==> src/rtl/button_hold_conditioner_if.sv <==
// Button conditioner signal bundle: raw pin in, debounced level and events out.
// Latency: none (wires only).
// Backpressure: none; events are single-cycle pulses the consumer must take.
interface button_hold_conditioner_if;
    logic btn_raw;
    logic btn_level;
    logic press_pulse;
    logic release_pulse;
    logic hold_pulse;
    logic hold_active;

    // Conditioner side: samples the pin, drives the clean events.
    modport master (
        input  btn_raw,
        output btn_level,
        output press_pulse,
        output release_pulse,
        output hold_pulse,
        output hold_active
    );

    // Consumer/pin side: drives the pin, observes the events.
    modport slave (
        output btn_raw,
        input  btn_level,
        input  press_pulse,
        input  release_pulse,
        input  hold_pulse,
        input  hold_active
    );
endinterface

==> src/rtl/button_hold_conditioner.sv <==
// Button conditioner: 2-flop sync, debouncer, press/hold classifier emitting clean events.
// Latency: stable raw change sampled at E0 shows on btn_level/press/release at E0+DB_CYCLES+1.
// Backpressure: none; pulses are one cycle wide and must be consumed when asserted.
module button_hold_conditioner #(
    parameter int CLK_FREQ_HZ    = 1000,
    parameter int DEBOUNCE_MS    = 20,
    parameter int HOLD_MS        = 5000,
    parameter bit BTN_ACTIVE_LOW = 1'b1
) (
    input  logic                        clk,
    input  logic                        reset_n,
    button_hold_conditioner_if.master   btn
);

    localparam int DB_RAW      = CLK_FREQ_HZ * DEBOUNCE_MS / 1000;
    localparam int DB_CYCLES   = (DB_RAW < 1) ? 1 : DB_RAW;
    localparam int HOLD_CYCLES = CLK_FREQ_HZ * HOLD_MS / 1000;
    localparam int DB_W        = $clog2(DB_CYCLES + 1);
    localparam int HOLD_W      = (HOLD_CYCLES < 1) ? 1 : $clog2(HOLD_CYCLES + 1);

    localparam logic              IDLE_PIN  = BTN_ACTIVE_LOW ? 1'b1 : 1'b0;
    localparam logic [DB_W-1:0]   DB_LAST   = DB_W'(DB_CYCLES - 1);
    localparam logic [HOLD_W-1:0] HOLD_LAST = HOLD_W'(HOLD_CYCLES - 1);

    // A zero-length long press has no meaning; refuse to build it.
    if (HOLD_CYCLES < 1) begin : g_hold_check
        $error("button_hold_conditioner: HOLD_CYCLES must be at least 1");
    end

    typedef enum logic [1:0] {
        IDLE    = 2'd0,
        PRESSED = 2'd1,
        HELD    = 2'd2
    } state_t;

    logic              sync_meta;
    logic              sync_q;
    logic              btn_sync;
    logic              level_q;
    logic              level_nxt;
    logic [DB_W-1:0]   db_cnt;
    logic [DB_W-1:0]   db_cnt_nxt;
    state_t            state;
    state_t            state_nxt;
    logic [HOLD_W-1:0] hold_cnt;
    logic [HOLD_W-1:0] hold_cnt_nxt;
    logic              press_q;
    logic              release_q;
    logic              hold_q;
    logic              press_nxt;
    logic              release_nxt;
    logic              hold_nxt;

    // Two-flop synchroniser; reset parks both stages at the released pin value.
    always_ff @(posedge clk or negedge reset_n) begin
        if (!reset_n) begin
            sync_meta <= IDLE_PIN;
            sync_q    <= IDLE_PIN;
        end else begin
            sync_meta <= btn.btn_raw;
            sync_q    <= sync_meta;
        end
    end

    // Normalise so that 1 always means pressed downstream.
    assign btn_sync = BTN_ACTIVE_LOW ? ~sync_q : sync_q;

    // Debounce: count consecutive mismatching cycles, adopt the new level on the last one.
    always_comb begin
        level_nxt  = level_q;
        db_cnt_nxt = '0;
        if (btn_sync != level_q) begin
            if (db_cnt == DB_LAST) begin
                level_nxt = btn_sync;
            end else begin
                db_cnt_nxt = db_cnt + DB_W'(1);
            end
        end
    end

    // Debounced level and its counter.
    always_ff @(posedge clk or negedge reset_n) begin
        if (!reset_n) begin
            level_q <= 1'b0;
            db_cnt  <= '0;
        end else begin
            level_q <= level_nxt;
            db_cnt  <= db_cnt_nxt;
        end
    end

    // Classifier state, hold counter and registered event pulses. The FSM looks at
    // level_nxt so its events land on the same edge btn_level changes.
    always_ff @(posedge clk or negedge reset_n) begin
        if (!reset_n) begin
            state     <= IDLE;
            hold_cnt  <= '0;
            press_q   <= 1'b0;
            release_q <= 1'b0;
            hold_q    <= 1'b0;
        end else begin
            state     <= state_nxt;
            hold_cnt  <= hold_cnt_nxt;
            press_q   <= press_nxt;
            release_q <= release_nxt;
            hold_q    <= hold_nxt;
        end
    end

    // Next state: a falling level always wins over reaching the hold terminal count.
    always_comb begin
        state_nxt    = state;
        hold_cnt_nxt = hold_cnt;
        case (state)
            IDLE: begin
                if (level_nxt) begin
                    state_nxt    = PRESSED;
                    hold_cnt_nxt = '0;
                end
            end
            PRESSED: begin
                if (!level_nxt) begin
                    state_nxt = IDLE;
                end else if (hold_cnt == HOLD_LAST) begin
                    state_nxt = HELD;
                end else begin
                    hold_cnt_nxt = hold_cnt + HOLD_W'(1);
                end
            end
            HELD: begin
                if (!level_nxt) begin
                    state_nxt = IDLE;
                end
            end
            default: begin
                state_nxt = IDLE;
            end
        endcase
    end

    // Event pulses are decoded from the transition about to be taken.
    always_comb begin
        press_nxt   = (state == IDLE) && (state_nxt == PRESSED);
        release_nxt = (state != IDLE) && (state_nxt == IDLE);
        hold_nxt    = (state == PRESSED) && (state_nxt == HELD);
    end

    assign btn.btn_level     = level_q;
    assign btn.press_pulse   = press_q;
    assign btn.release_pulse = release_q;
    assign btn.hold_pulse    = hold_q;
    assign btn.hold_active   = (state == HELD);

endmodule

==> src/flat_wrapper.sv <==
// flat-port wrapper written by rule: the top's interface ports become plain ports
module button_hold_conditioner_flat 
#(
    parameter int CLK_FREQ_HZ    = 1000,
    parameter int DEBOUNCE_MS    = 20,
    parameter int HOLD_MS        = 5000,
    parameter bit BTN_ACTIVE_LOW = 1'b1
)
  (clk, reset_n, btn_btn_raw, btn_btn_level, btn_press_pulse, btn_release_pulse, btn_hold_pulse, btn_hold_active);
  button_hold_conditioner_if btn_i ();
  input  logic clk;
  input  logic reset_n;
  input wire logic [$bits(btn_i.btn_raw)-1:0] btn_btn_raw;
  output wire logic [$bits(btn_i.btn_level)-1:0] btn_btn_level;
  output wire logic [$bits(btn_i.press_pulse)-1:0] btn_press_pulse;
  output wire logic [$bits(btn_i.release_pulse)-1:0] btn_release_pulse;
  output wire logic [$bits(btn_i.hold_pulse)-1:0] btn_hold_pulse;
  output wire logic [$bits(btn_i.hold_active)-1:0] btn_hold_active;
  assign btn_i.btn_raw = btn_btn_raw;
  assign btn_btn_level = btn_i.btn_level;
  assign btn_press_pulse = btn_i.press_pulse;
  assign btn_release_pulse = btn_i.release_pulse;
  assign btn_hold_pulse = btn_i.hold_pulse;
  assign btn_hold_active = btn_i.hold_active;
  button_hold_conditioner #(.CLK_FREQ_HZ(CLK_FREQ_HZ), .DEBOUNCE_MS(DEBOUNCE_MS), .HOLD_MS(HOLD_MS), .BTN_ACTIVE_LOW(BTN_ACTIVE_LOW)) u_core (.clk(clk), .reset_n(reset_n), .btn(btn_i));
endmodule
==> config.mk <==
export PLATFORM = ihp-sg13g2
export DESIGN_NAME = button_hold_conditioner_flat
export DESIGN_NICKNAME = d
export VERILOG_FILES = /design/src/rtl/button_hold_conditioner_if.sv /design/src/rtl/button_hold_conditioner.sv /design/src/flat_wrapper.sv
export SDC_FILE = /design/constraint.sdc
export NUM_CORES = 1
export LEC_CHECK = 0
export BUFFER_PORTS_ARGS = -buffer_cell sg13g2_buf_2
export CORE_AREA = 22 22 85 88
export DETAILED_ROUTE_END_ITERATION = 10
export DIE_AREA = 0 0 107 110
export PLACE_DENSITY = 0.85
export SLEW_MARGIN = 20
export SYNTH_ARGS = -nofsm -noshare
export SYNTH_HDL_FRONTEND = slang
export SYNTH_SLANG_ARGS = --single-unit
==> constraint.sdc <==
create_clock -name clk -period 2.1 [get_ports clk]
set_clock_uncertainty 0.05 [all_clocks]
set_input_delay 0.105 -clock clk [delete_from_list [all_inputs] [get_ports clk]]
set_output_delay 0.105 -clock clk [all_outputs]
set_load 0.01 [all_outputs]
==> results_dict.tcl, run 1 <==
set metrics [dict create \
    outcome "complete, no violations" \
    die_y_um 110 \
    wl_mm 3.66 \
    synth_area_leader_cell "dfrbpq_1" \
    grt-ovfl-total 0 \
    synth_area_um2 2420 \
    drt_iter0_markers 82 \
    maxCapViolCount 0 \
    track_usage_pct 4.84 \
    n_tap_cell 0 \
    finalPower_mw 0.836 \
    p_int_mw 0.726 \
    rows 17 \
    synth.most_common_cell "dfrbpq_1" \
    ir_drop_mv 2.95 \
    slew_violations 0 \
    synth_ff_type "dfrbpq_1" \
    p_comb_share_pct 2.0 \
    synth-compound-area-share_pct 14.6 \
    clock-sinks 26 \
    core_um2 4040 \
    crit_required_ns 2.14 \
    drive_gt1_share_pct 11.4 \
    routed_via_density 6.56 \
    cts_made_buffers 5 \
    die_x_um 107 \
    endpoint_kind "register" \
    largest_register_ffs 13 \
    synthCells 139 \
    layout.nets 161 \
    switching_power_mw 0.110 \
    first_global_vias 1039 \
    drc 0 \
    dp_hpwl_mm 2.80 \
    synth_comb_area_leader "simple AND/OR/NAND/NOR gates" \
    gp_congestion 0.480 \
    worstSetupPathType "reg -> reg" \
    dieArea_um2 11800 \
    initial_core_util_pct 59.9 \
    hold_class "in -> async" \
    synth_top_area_share_pct 52.7 \
    yosysUniqueCellTypes 26 \
    areaGrowthSynthToFinish_pct 5.48 \
    grt_pass1_wl_mm 6.26 \
    syn_area_per_cell_um2 17.4 \
    finalCritPeriodShare_pct 67.7 \
    ys_ff_latch 26 \
    holdWs_ns 0.0587 \
    wl_per_cell_um 23.1 \
    grt_max_degree 9 \
    yosys.area_share.simple_pct 23.6 \
    ys_top_cells_by_area "dfrbpq_1 (53%), o21ai_1 (9.0%), nor2_1 (3.3%)" \
    synthXorXnorAreaFrac_pct 2.40 \
    clkTransAtPathRegs_ns 0.08 \
    synth_fp_nets 142 \
    clock_latency_ns 0.20 \
    ant_nets 0 \
    max_slew_margin_pct 82.6 \
    ys_seq_area_share_pct 52.7 \
    n_antenna_cell 0 \
    setup_violations 0 \
    period_minus_slack_ns 1.42 \
    tightestPinTransition_ns 0.435 \
    firstDrtPassIters 4 \
    synth_common_cells "dfrbpq_1 (26), o21ai_1 (24), nor2_1 (11)" \
    vias 1037 \
    synth_mux_area_share_pct 3.08 \
    root_buffer "buf_2" \
    crit_arrival_ns 1.46 \
    rsz0062_at_grt "false" \
    fmax_mhz 704 \
    p_sw_share_pct 13.2 \
    yosys_warnings 1 \
    start_kind "register" \
    fin_setup_tns_ns 0 \
    power.share.sequential_pct 80.4 \
    hold_viol_final 0 \
    h-tree-depth 2 \
    antenna_found_initial 0 \
    p_leak_nw 104 \
    max_flop_register "u_core.hold_cnt" \
    drv_fanout 0 \
    power_density_nw_per_um2 328 \
    crit_fanout 7 \
    largestRegisters "u_core.hold_cnt x13, u_core.db_cnt x5, u_core.state x2" \
    clockPowerShare_pct 17.5 \
    io_buffers 7 \
    cts.path.max_buffers 2 \
    cts_tree "built" \
    io_pins 8 \
]
critical path: stages, from the launching register on:
cell,delay (ns)
dfrbpq_1,0.24
nand2_1,0.16
nor3_2,0.25
mux2_2,0.27
buf_1,0.15
o21ai_1,0.12
o21ai_1,0.07
power groups by stage:
stage / clock (mW) / combinational [mW] / sequential, mW
final: 0.146 / 0.0171 / 0.672
after global routing: 0.168 / 0.0196 / 0.671
after CTS: 0.153 / 0.0172 / 0.672
after detailed placement: 0 / 0.0159 / 0.686
after global placement: 0 / 0.0152 / 0.685
after floorplan: 0 / 0.00649 / 0.685
final timing paths:
| check | from | end | slack, ns | cells past startpoint |
|---|---|---|---|---|
| worst max-delay path | u_core.db_cnt[0] | u_core.hold_cnt[10] | 0.68 | 6 |
| worst max register to register | u_core.db_cnt[0] | u_core.hold_cnt[10] | 0.68 | 6 |
| worst min register to register | u_core.sync_meta | u_core.sync_q | 0.16 | 0 |
| worst min-delay path | reset_n | u_core.btn.release_pulse | 0.06 | 1 |
| min in group clk | u_core.sync_meta | u_core.sync_q | 0.16 | 0 |
| max in group asynchronous | reset_n | u_core.hold_cnt[2] | 1.43 | 3 |
metal layers:
layer | track usage, % | share of wire, % | routed length (µm) | up-vias
Metal1 | - | - | - | 546
Metal5 | 0 | 0 | 0 | -
Metal3 | 7.39 | 41 | 1510 | 35
Metal4 | 0.123 | 4.9 | 178 | 0
Metal2 | 12.4 | 54 | 1970 | 456
kinds of logic after synthesis:
logic type,after synthesis
AO/OA/AOI/OAI,37
XOR/XNOR,4
buffers and inverters,10
flip-flops,26
multiplexers,4
AND/OR/NAND/NOR,58
per-stage QoR:
step                      cell area [µm²]  util [%]  setup slack [ns]  instances
final                                2550      63.1             0.679        158
after global routing                 2550      63.1             0.550        158
after CTS                            2550      63.1             0.696        158
after detailed placement             2480      61.3             0.710        150
after global placement               2480      61.3             0.789        150
after floorplan                      2420         -             0.943        139
cells in the final DEF (no fill, tap or decap), types with 4 or more instances in the layout:
cell	instances
nand2_1	7
a21oi_1	8
inv_1	10
nor2_1	11
buf_2	12
nor2b_1	4
o21ai_1	24
and2_1	4
buf_1	6
dfrbpq_1	26
nand3_1	5
a21o_1	4
nand2b_1	7
cell type report:
cell class,instances,area [µm²]
timing repair buffer,14,123
clock inverter,2,10.9
inverter,8,43.5
multi-input combinational,103,1050
sequential,26,1270
fill,207,1490
clock buffer,5,45.4
what timing repair did:
action / 4_1_cts / 5_1_grt
gates resized for setup: 0 / 0
hold buffers: 1 / 0
endpoints found under the hold margin: 1 / 0
setup buffers: 0 / 0
(Power assumes the default switching activity.)
==> run 2: changes to the inputs <==
--- a/config.mk
+++ b/config.mk
@@ -6,10 +6,10 @@
 export NUM_CORES = 1
 export LEC_CHECK = 0
 export BUFFER_PORTS_ARGS = -buffer_cell sg13g2_buf_2
-export CORE_AREA = 22 22 85 88
+export CORE_MARGIN = 22
+export CORE_UTILIZATION = 53
 export DETAILED_ROUTE_END_ITERATION = 10
-export DIE_AREA = 0 0 107 110
-export PLACE_DENSITY = 0.85
+export PLACE_DENSITY = 0.77
 export SLEW_MARGIN = 20
 export SYNTH_ARGS = -nofsm -noshare
 export SYNTH_HDL_FRONTEND = slang
==> constraint.sdc (replaced) <==
create_clock -name clk -period 1.25 [get_ports clk]
set_clock_uncertainty 0.05 [all_clocks]
set_input_delay 0.0625 -clock clk [delete_from_list [all_inputs] [get_ports clk]]
set_output_delay 0.0625 -clock clk [all_outputs]
set_load 0.01 [all_outputs]
==> run 2 against run 1 <==
  * Worst setup slack worse by 0.64 ns
  * Core utilization down 0.99 points
  * Count of clock-buffer cells in the layout unchanged
  * Total power up 69%
  * Register-to-register slack worse by 0.64 ns
  * Cell area up 5.2%
  * Critical path type unchanged
  * Largest power group unchanged
  * Clock power up 73%
  * First-iteration DRC count down 30%
==> results_dict.tcl, run 2 (synthesis results as in run 1) <==
set metrics [dict create \
    grt_max_degree 9 \
    drive_gt1_share_pct 13.3 \
    multiInputGateArea_um2 1060 \
    largest_register_ffs 13 \
    critPathMaxStageDelay_ns 0.23 \
    rows 17 \
    worstSetupPathType "reg -> reg" \
    largestRegisters "u_core.hold_cnt x13, u_core.db_cnt x5, u_core.state x2" \
    first_global_vias 1109 \
    worst_path_most_repeated_cell "a21o_1" \
    ant_nets 0 \
    cts_made_buffers 5 \
    clock_latency_ns 0.20 \
    post_dp_cell_area_um2 2550 \
    drc 0 \
    grt-ovfl-total 0 \
    wl_mm 3.89 \
    crit_arrival_ns 1.27 \
    crit_slowest_cell "mux2_2" \
    track_usage_pct 4.45 \
    cts.path.max_buffers 2 \
    die_x_um 112 \
    seq_area_um2 1280 \
    h-tree-depth 2 \
    dp_hpwl_mm 2.81 \
    cts_tree "built" \
    initial_core_util_pct 56.0 \
    outcome "complete, no violations" \
    dp.cells 158 \
    setup_violations 0 \
    period_minus_slack_ns 1.21 \
    root_buffer "buf_2" \
    vias 1090 \
    io_buffers 7 \
    fmax_mhz 825 \
    hold_viol_final 0 \
    io_pins 8 \
    crit_required_ns 1.30 \
    firstDrtPassIters 4 \
    wl_metal3_mm 1.71 \
    finalInstanceArea_um2 2680 \
    p_leak_nw 112 \
    grt_pass1_wl_mm 6.31 \
    die_y_um 112 \
    layout_commonest_cell "dfrbpq_1" \
    areaGrowthSynthToFinish_pct 11.0 \
    ir_drop_mv 5.81 \
    r2r_setup_slack_ns 0.04 \
    drt_iter0_markers 57 \
    power_density_nw_per_um2 526 \
    clkTransAtPathRegs_ns 0.08 \
    max_flop_register "u_core.hold_cnt" \
    core_um2 4320 \
    slew_violations 0 \
    crit_chain "nand2b_2 > nor3_2 > mux2_2 > buf_1 > a21o_1 > a21o_1" \
    n_fill_cell 239 \
    maxCapViolCount 0 \
    start_kind "register" \
    routed_via_density 6.30 \
    finalCritPeriodShare_pct 97.0 \
    drv_fanout 0 \
    wirelength_metal2_mm 2.04 \
    crit_fanout 4 \
    max_slew_margin_pct 91.4 \
    mostFrequentLayoutCells "dfrbpq_1 (25), o21ai_1 (24), buf_1 (18), buf_2 (13), nor2_1 (11)" \
    antenna_found_initial 0 \
    dieArea_um2 12400 \
    endpoint_kind "register" \
    cp-startpoint "u_core.db_cnt[2]" \
    fin_cells 173 \
    gp_congestion 0.484 \
    hold_class "in -> async" \
    clock-sinks 26 \
    n_antenna_cell 0 \
    layout.nets 176 \
    tightestPinTransition_ns 0.215 \
    r2r_start "u_core.db_cnt[2]" \
    n_tap_cell 0 \
    dr_wl_metal4_um 138 \
    wl_per_cell_um 22.5 \
]
## run 2: metal layers
metal / up-vias / part of all wire, % / track usage, %
Metal1: 578 / - / -
Metal2: 486 / 53 / 11.1
Metal3: 26 / 44 / 7.06
Metal4: 0 / 3.6 / 0.117
Metal5: - / 0 / 0
## run 2: where the power goes
group	internal (mW)	switching, mW
Clock	0.0853	0.167
Combinational	0.0131	0.0174
Sequential	1.12	0.00609
Total	1.22	0.191
## run 2: layout make-up
cell class | instances | share of cell area (%)
Sequential cell | 26 | 47.5
Clock inverter | 2 | 0.406
Timing Repair Buffer | 29 | 9.26
Inverter | 8 | 1.62
Clock buffer | 5 | 1.69
Multi-Input combinational cell | 103 | 39.5
## run 2: final timing paths
kind | cells past startpoint | to
worst min register to register | 0 | u_core.sync_q
worst max-delay path | 6 | u_core.hold_cnt[0]
worst min-delay path | 1 | u_core.hold_cnt[0]
min in group clk | 0 | u_core.sync_q
worst max register to register | 6 | u_core.hold_cnt[0]
max in group asynchronous | 2 | u_core.db_cnt[0]
## run 2: repair_timing
action | CTS | global route
setup buffers | 0 | 7
endpoints found under the hold margin | 1 | 0
gates resized for setup | 0 | 3
setup endpoints to repair | 0 | 13
hold buffers | 1 | 0
## run 2: worst max-delay path: cells and delay by family (launching register included)
family	cells	cell delay, ns
AOI/OAI and AO/OA	2	0.23
DFF	1	0.22
muxes	1	0.23
buffers and inverters	1	0.09
and+or+nand+nor	2	0.30
## run 2: per-stage QoR
stage	setup TNS (ns)	total power, mW	worst slack (ns)	hold WS (ns)	utilization, %
floorplan	0	1.16	0.0925	0.0633	-
global placement	0	1.18	0.129	0.123	59.1
detailed placement	0	1.18	0.0412	0.123	59.1
CTS	0	1.42	0.0214	0.0353	60.8
global route	-0.141	1.45	-0.0338	0.0347	62.1
finish	0	1.41	0.0373	0.0433	62.1
==> run 3: changes to the inputs <==
--- a/config.mk
+++ b/config.mk
@@ -6,10 +6,11 @@
 export NUM_CORES = 1
 export LEC_CHECK = 0
 export BUFFER_PORTS_ARGS = -buffer_cell sg13g2_buf_2
+export CORE_ASPECT_RATIO = 1.5
 export CORE_MARGIN = 22
-export CORE_UTILIZATION = 53
+export CORE_UTILIZATION = 40
 export DETAILED_ROUTE_END_ITERATION = 10
-export PLACE_DENSITY = 0.77
+export PLACE_DENSITY = 0.61
 export SLEW_MARGIN = 20
 export SYNTH_ARGS = -nofsm -noshare
 export SYNTH_HDL_FRONTEND = slang
==> constraint.sdc (replaced) <==
create_clock -name clk -period 1.25 [get_ports clk]
set_clock_uncertainty 0.05 [all_clocks]
set_input_delay 0 -clock clk [delete_from_list [all_inputs] [get_ports clk]]
set_output_delay 0 -clock clk [all_outputs]
set_load 0.01 [all_outputs]
==> run 3 against run 2 <==
  * First-iteration DRC count is 35% higher
  * Non-clock buffer count is 8 higher
  * Count of clock-buffer cells in the layout stayed put
  * Cell area is 3.4% higher
  * Critical path type unchanged
  * Largest cell class unchanged
==> results_dict.tcl, run 3 (synthesis results as in run 1) <==
set metrics [dict create \
    cts_tree "built" \
    core_um2 5990 \
    hold_end "u_core.sync_q" \
    mostFrequentLayoutCells "o21ai_1 (24), buf_1 (24), dfrbpq_1 (24), nor2_1 (11)" \
    worst_r2r_endpoint "u_core.hold_cnt[4]" \
    cp-startpoint "u_core.db_cnt[4]" \
    crit_arrival_ns 1.21 \
    drv_fanout 0 \
    setup_violations 0 \
    fin_setup_tns_ns 0 \
    clock_latency_ns 0.20 \
    initial_core_util_pct 40.4 \
    io_buffers 7 \
    largestRegisters "u_core.hold_cnt x13, u_core.db_cnt x5, u_core.state x2" \
    dieArea_um2 15000 \
    hold_start "u_core.sync_meta" \
    cts_made_buffers 5 \
    grt-ovfl-total 0 \
    clkTransAtPathRegs_ns 0.05 \
    drc 0 \
    r2r_setup_slack_ns 0.05 \
    reg2regPathDepth 6 \
    crit_fanout 5 \
    fmax_mhz 831 \
    dp_hpwl_mm 3.26 \
    max_flop_register "u_core.hold_cnt" \
    power_density_nw_per_um2 542 \
    r2r_start "u_core.db_cnt[4]" \
    max_slew_margin_pct 90.4 \
    start_kind "register" \
    endpoint_kind "register" \
    root_buffer "buf_4" \
    outcome "complete, no violations" \
    io_pins 8 \
    drive_gt1_share_pct 13.8 \
    wl_per_cell_um 23.4 \
    areaGrowthSynthToFinish_pct 14.7 \
    first_global_vias 1067 \
    n_fill_cell 369 \
    hold_class "reg -> reg" \
    worstSetupPathType "reg -> reg" \
    clock-sinks 26 \
    drt_iter0_markers 77 \
    p_leak_nw 210 \
    n_antenna_cell 0 \
    antenna_found_initial 0 \
    h-tree-depth 2 \
    cts.path.max_buffers 2 \
    slew_violations 0 \
    gp_congestion 0.466 \
    grt_max_degree 9 \
    hold_depth 0 \
    fin_cells 181 \
    finalCritPeriodShare_pct 96.3 \
    layout.nets 184 \
    dp_slack_ns 0.0138 \
    vias 1157 \
    die_x_um 107 \
    fin_ws_ns 0.0465 \
    final_util_pct 46.3 \
    hold_viol_final 0 \
    routed_via_density 6.39 \
    ant_nets 0 \
    crit_required_ns 1.26 \
    period_minus_slack_ns 1.20 \
    ir_drop_mv 5.26 \
    wl_mm 4.24 \
    largest_register_ffs 13 \
    dp.cells 163 \
    track_usage_pct 4.14 \
    tightestPinTransition_ns 0.241 \
    grt_pass1_wl_mm 6.49 \
    rows 25 \
    die_y_um 139 \
    n_tap_cell 0 \
    maxCapViolCount 0 \
    firstDrtPassIters 4 \
]
[run 3: cell types whose count changed in the layout (fill, tap and decap cells not counted), sizes merged]
cell / previous run / this run
buf: 33 / 40
dlygate4sd3: 1 / 2
[run 3: per-stage QoR]
stage	total power [mW]	hold WS, ns	instance area [µm²]
floorplan	1.16	0.000838	2420
finish	1.50	0.144	2770
global placement	1.18	0.0586	2580
global route	1.55	0.145	2770
detailed placement	1.18	0.0614	2580
CTS	1.51	0.143	2700
[run 3: where the power goes]
group          internal, mW  total, mW  switching (mW)
Sequential             1.13       1.14         0.00600
Combinational        0.0149     0.0335          0.0186
Clock                 0.153      0.333           0.180
[run 3: worst max-delay path by stage]
stage | endpoint | slack (ns) | depth (start not counted)
after floorplan | u_core.hold_cnt[8] | 0.09 | 6
after detailed placement | u_core.hold_cnt[9] | 0.01 | 6
after global placement | u_core.hold_cnt[9] | 0.08 | 6
final | u_core.hold_cnt[4] | 0.05 | 6
after CTS | u_core.hold_cnt[12] | 0.003 | 6
after global routing | u_core.hold_cnt[4] | -0.01 | 6
[run 3: worst max-delay path, cell delays in order (launching register included)]
cell and delay [ns]:
dfrbpq_2 0.20, nand2b_1 0.10, nor3_2 0.17, buf_1 0.12, mux2_1 0.17, or2_1 0.13, o21ai_1 0.12
[run 3: layout make-up]
class | instances | area (µm²) | share of cell area [%]
sequential | 26 | 1280 | 46.0
inverter | 8 | 43.5 | 1.57
timing repair buffer | 37 | 312 | 11.2
clock inverter | 2 | 10.9 | 0.392
multi-input combinational | 103 | 1060 | 38.1
clock buffer | 5 | 72.6 | 2.62
[run 3: routing by layer]
metal	global-route usage [%]	wire length, µm	vias to the layer above	part of all wire [%]
Metal5	0	0	-	0
Metal4	0	263	0	6.2
Metal3	4.88	1440	36	34
Metal2	12.6	2540	527	60
Metal1	-	-	594	-
[run 3: what timing repair did]
action / 4_1_cts / 5_1_grt
setup buffers: 0 / 9
resized for setup: 0 / 4
setup endpoints to repair: 0 / 11
endpoints found under the hold margin: 5 / 0
hold buffers: 2 / 0
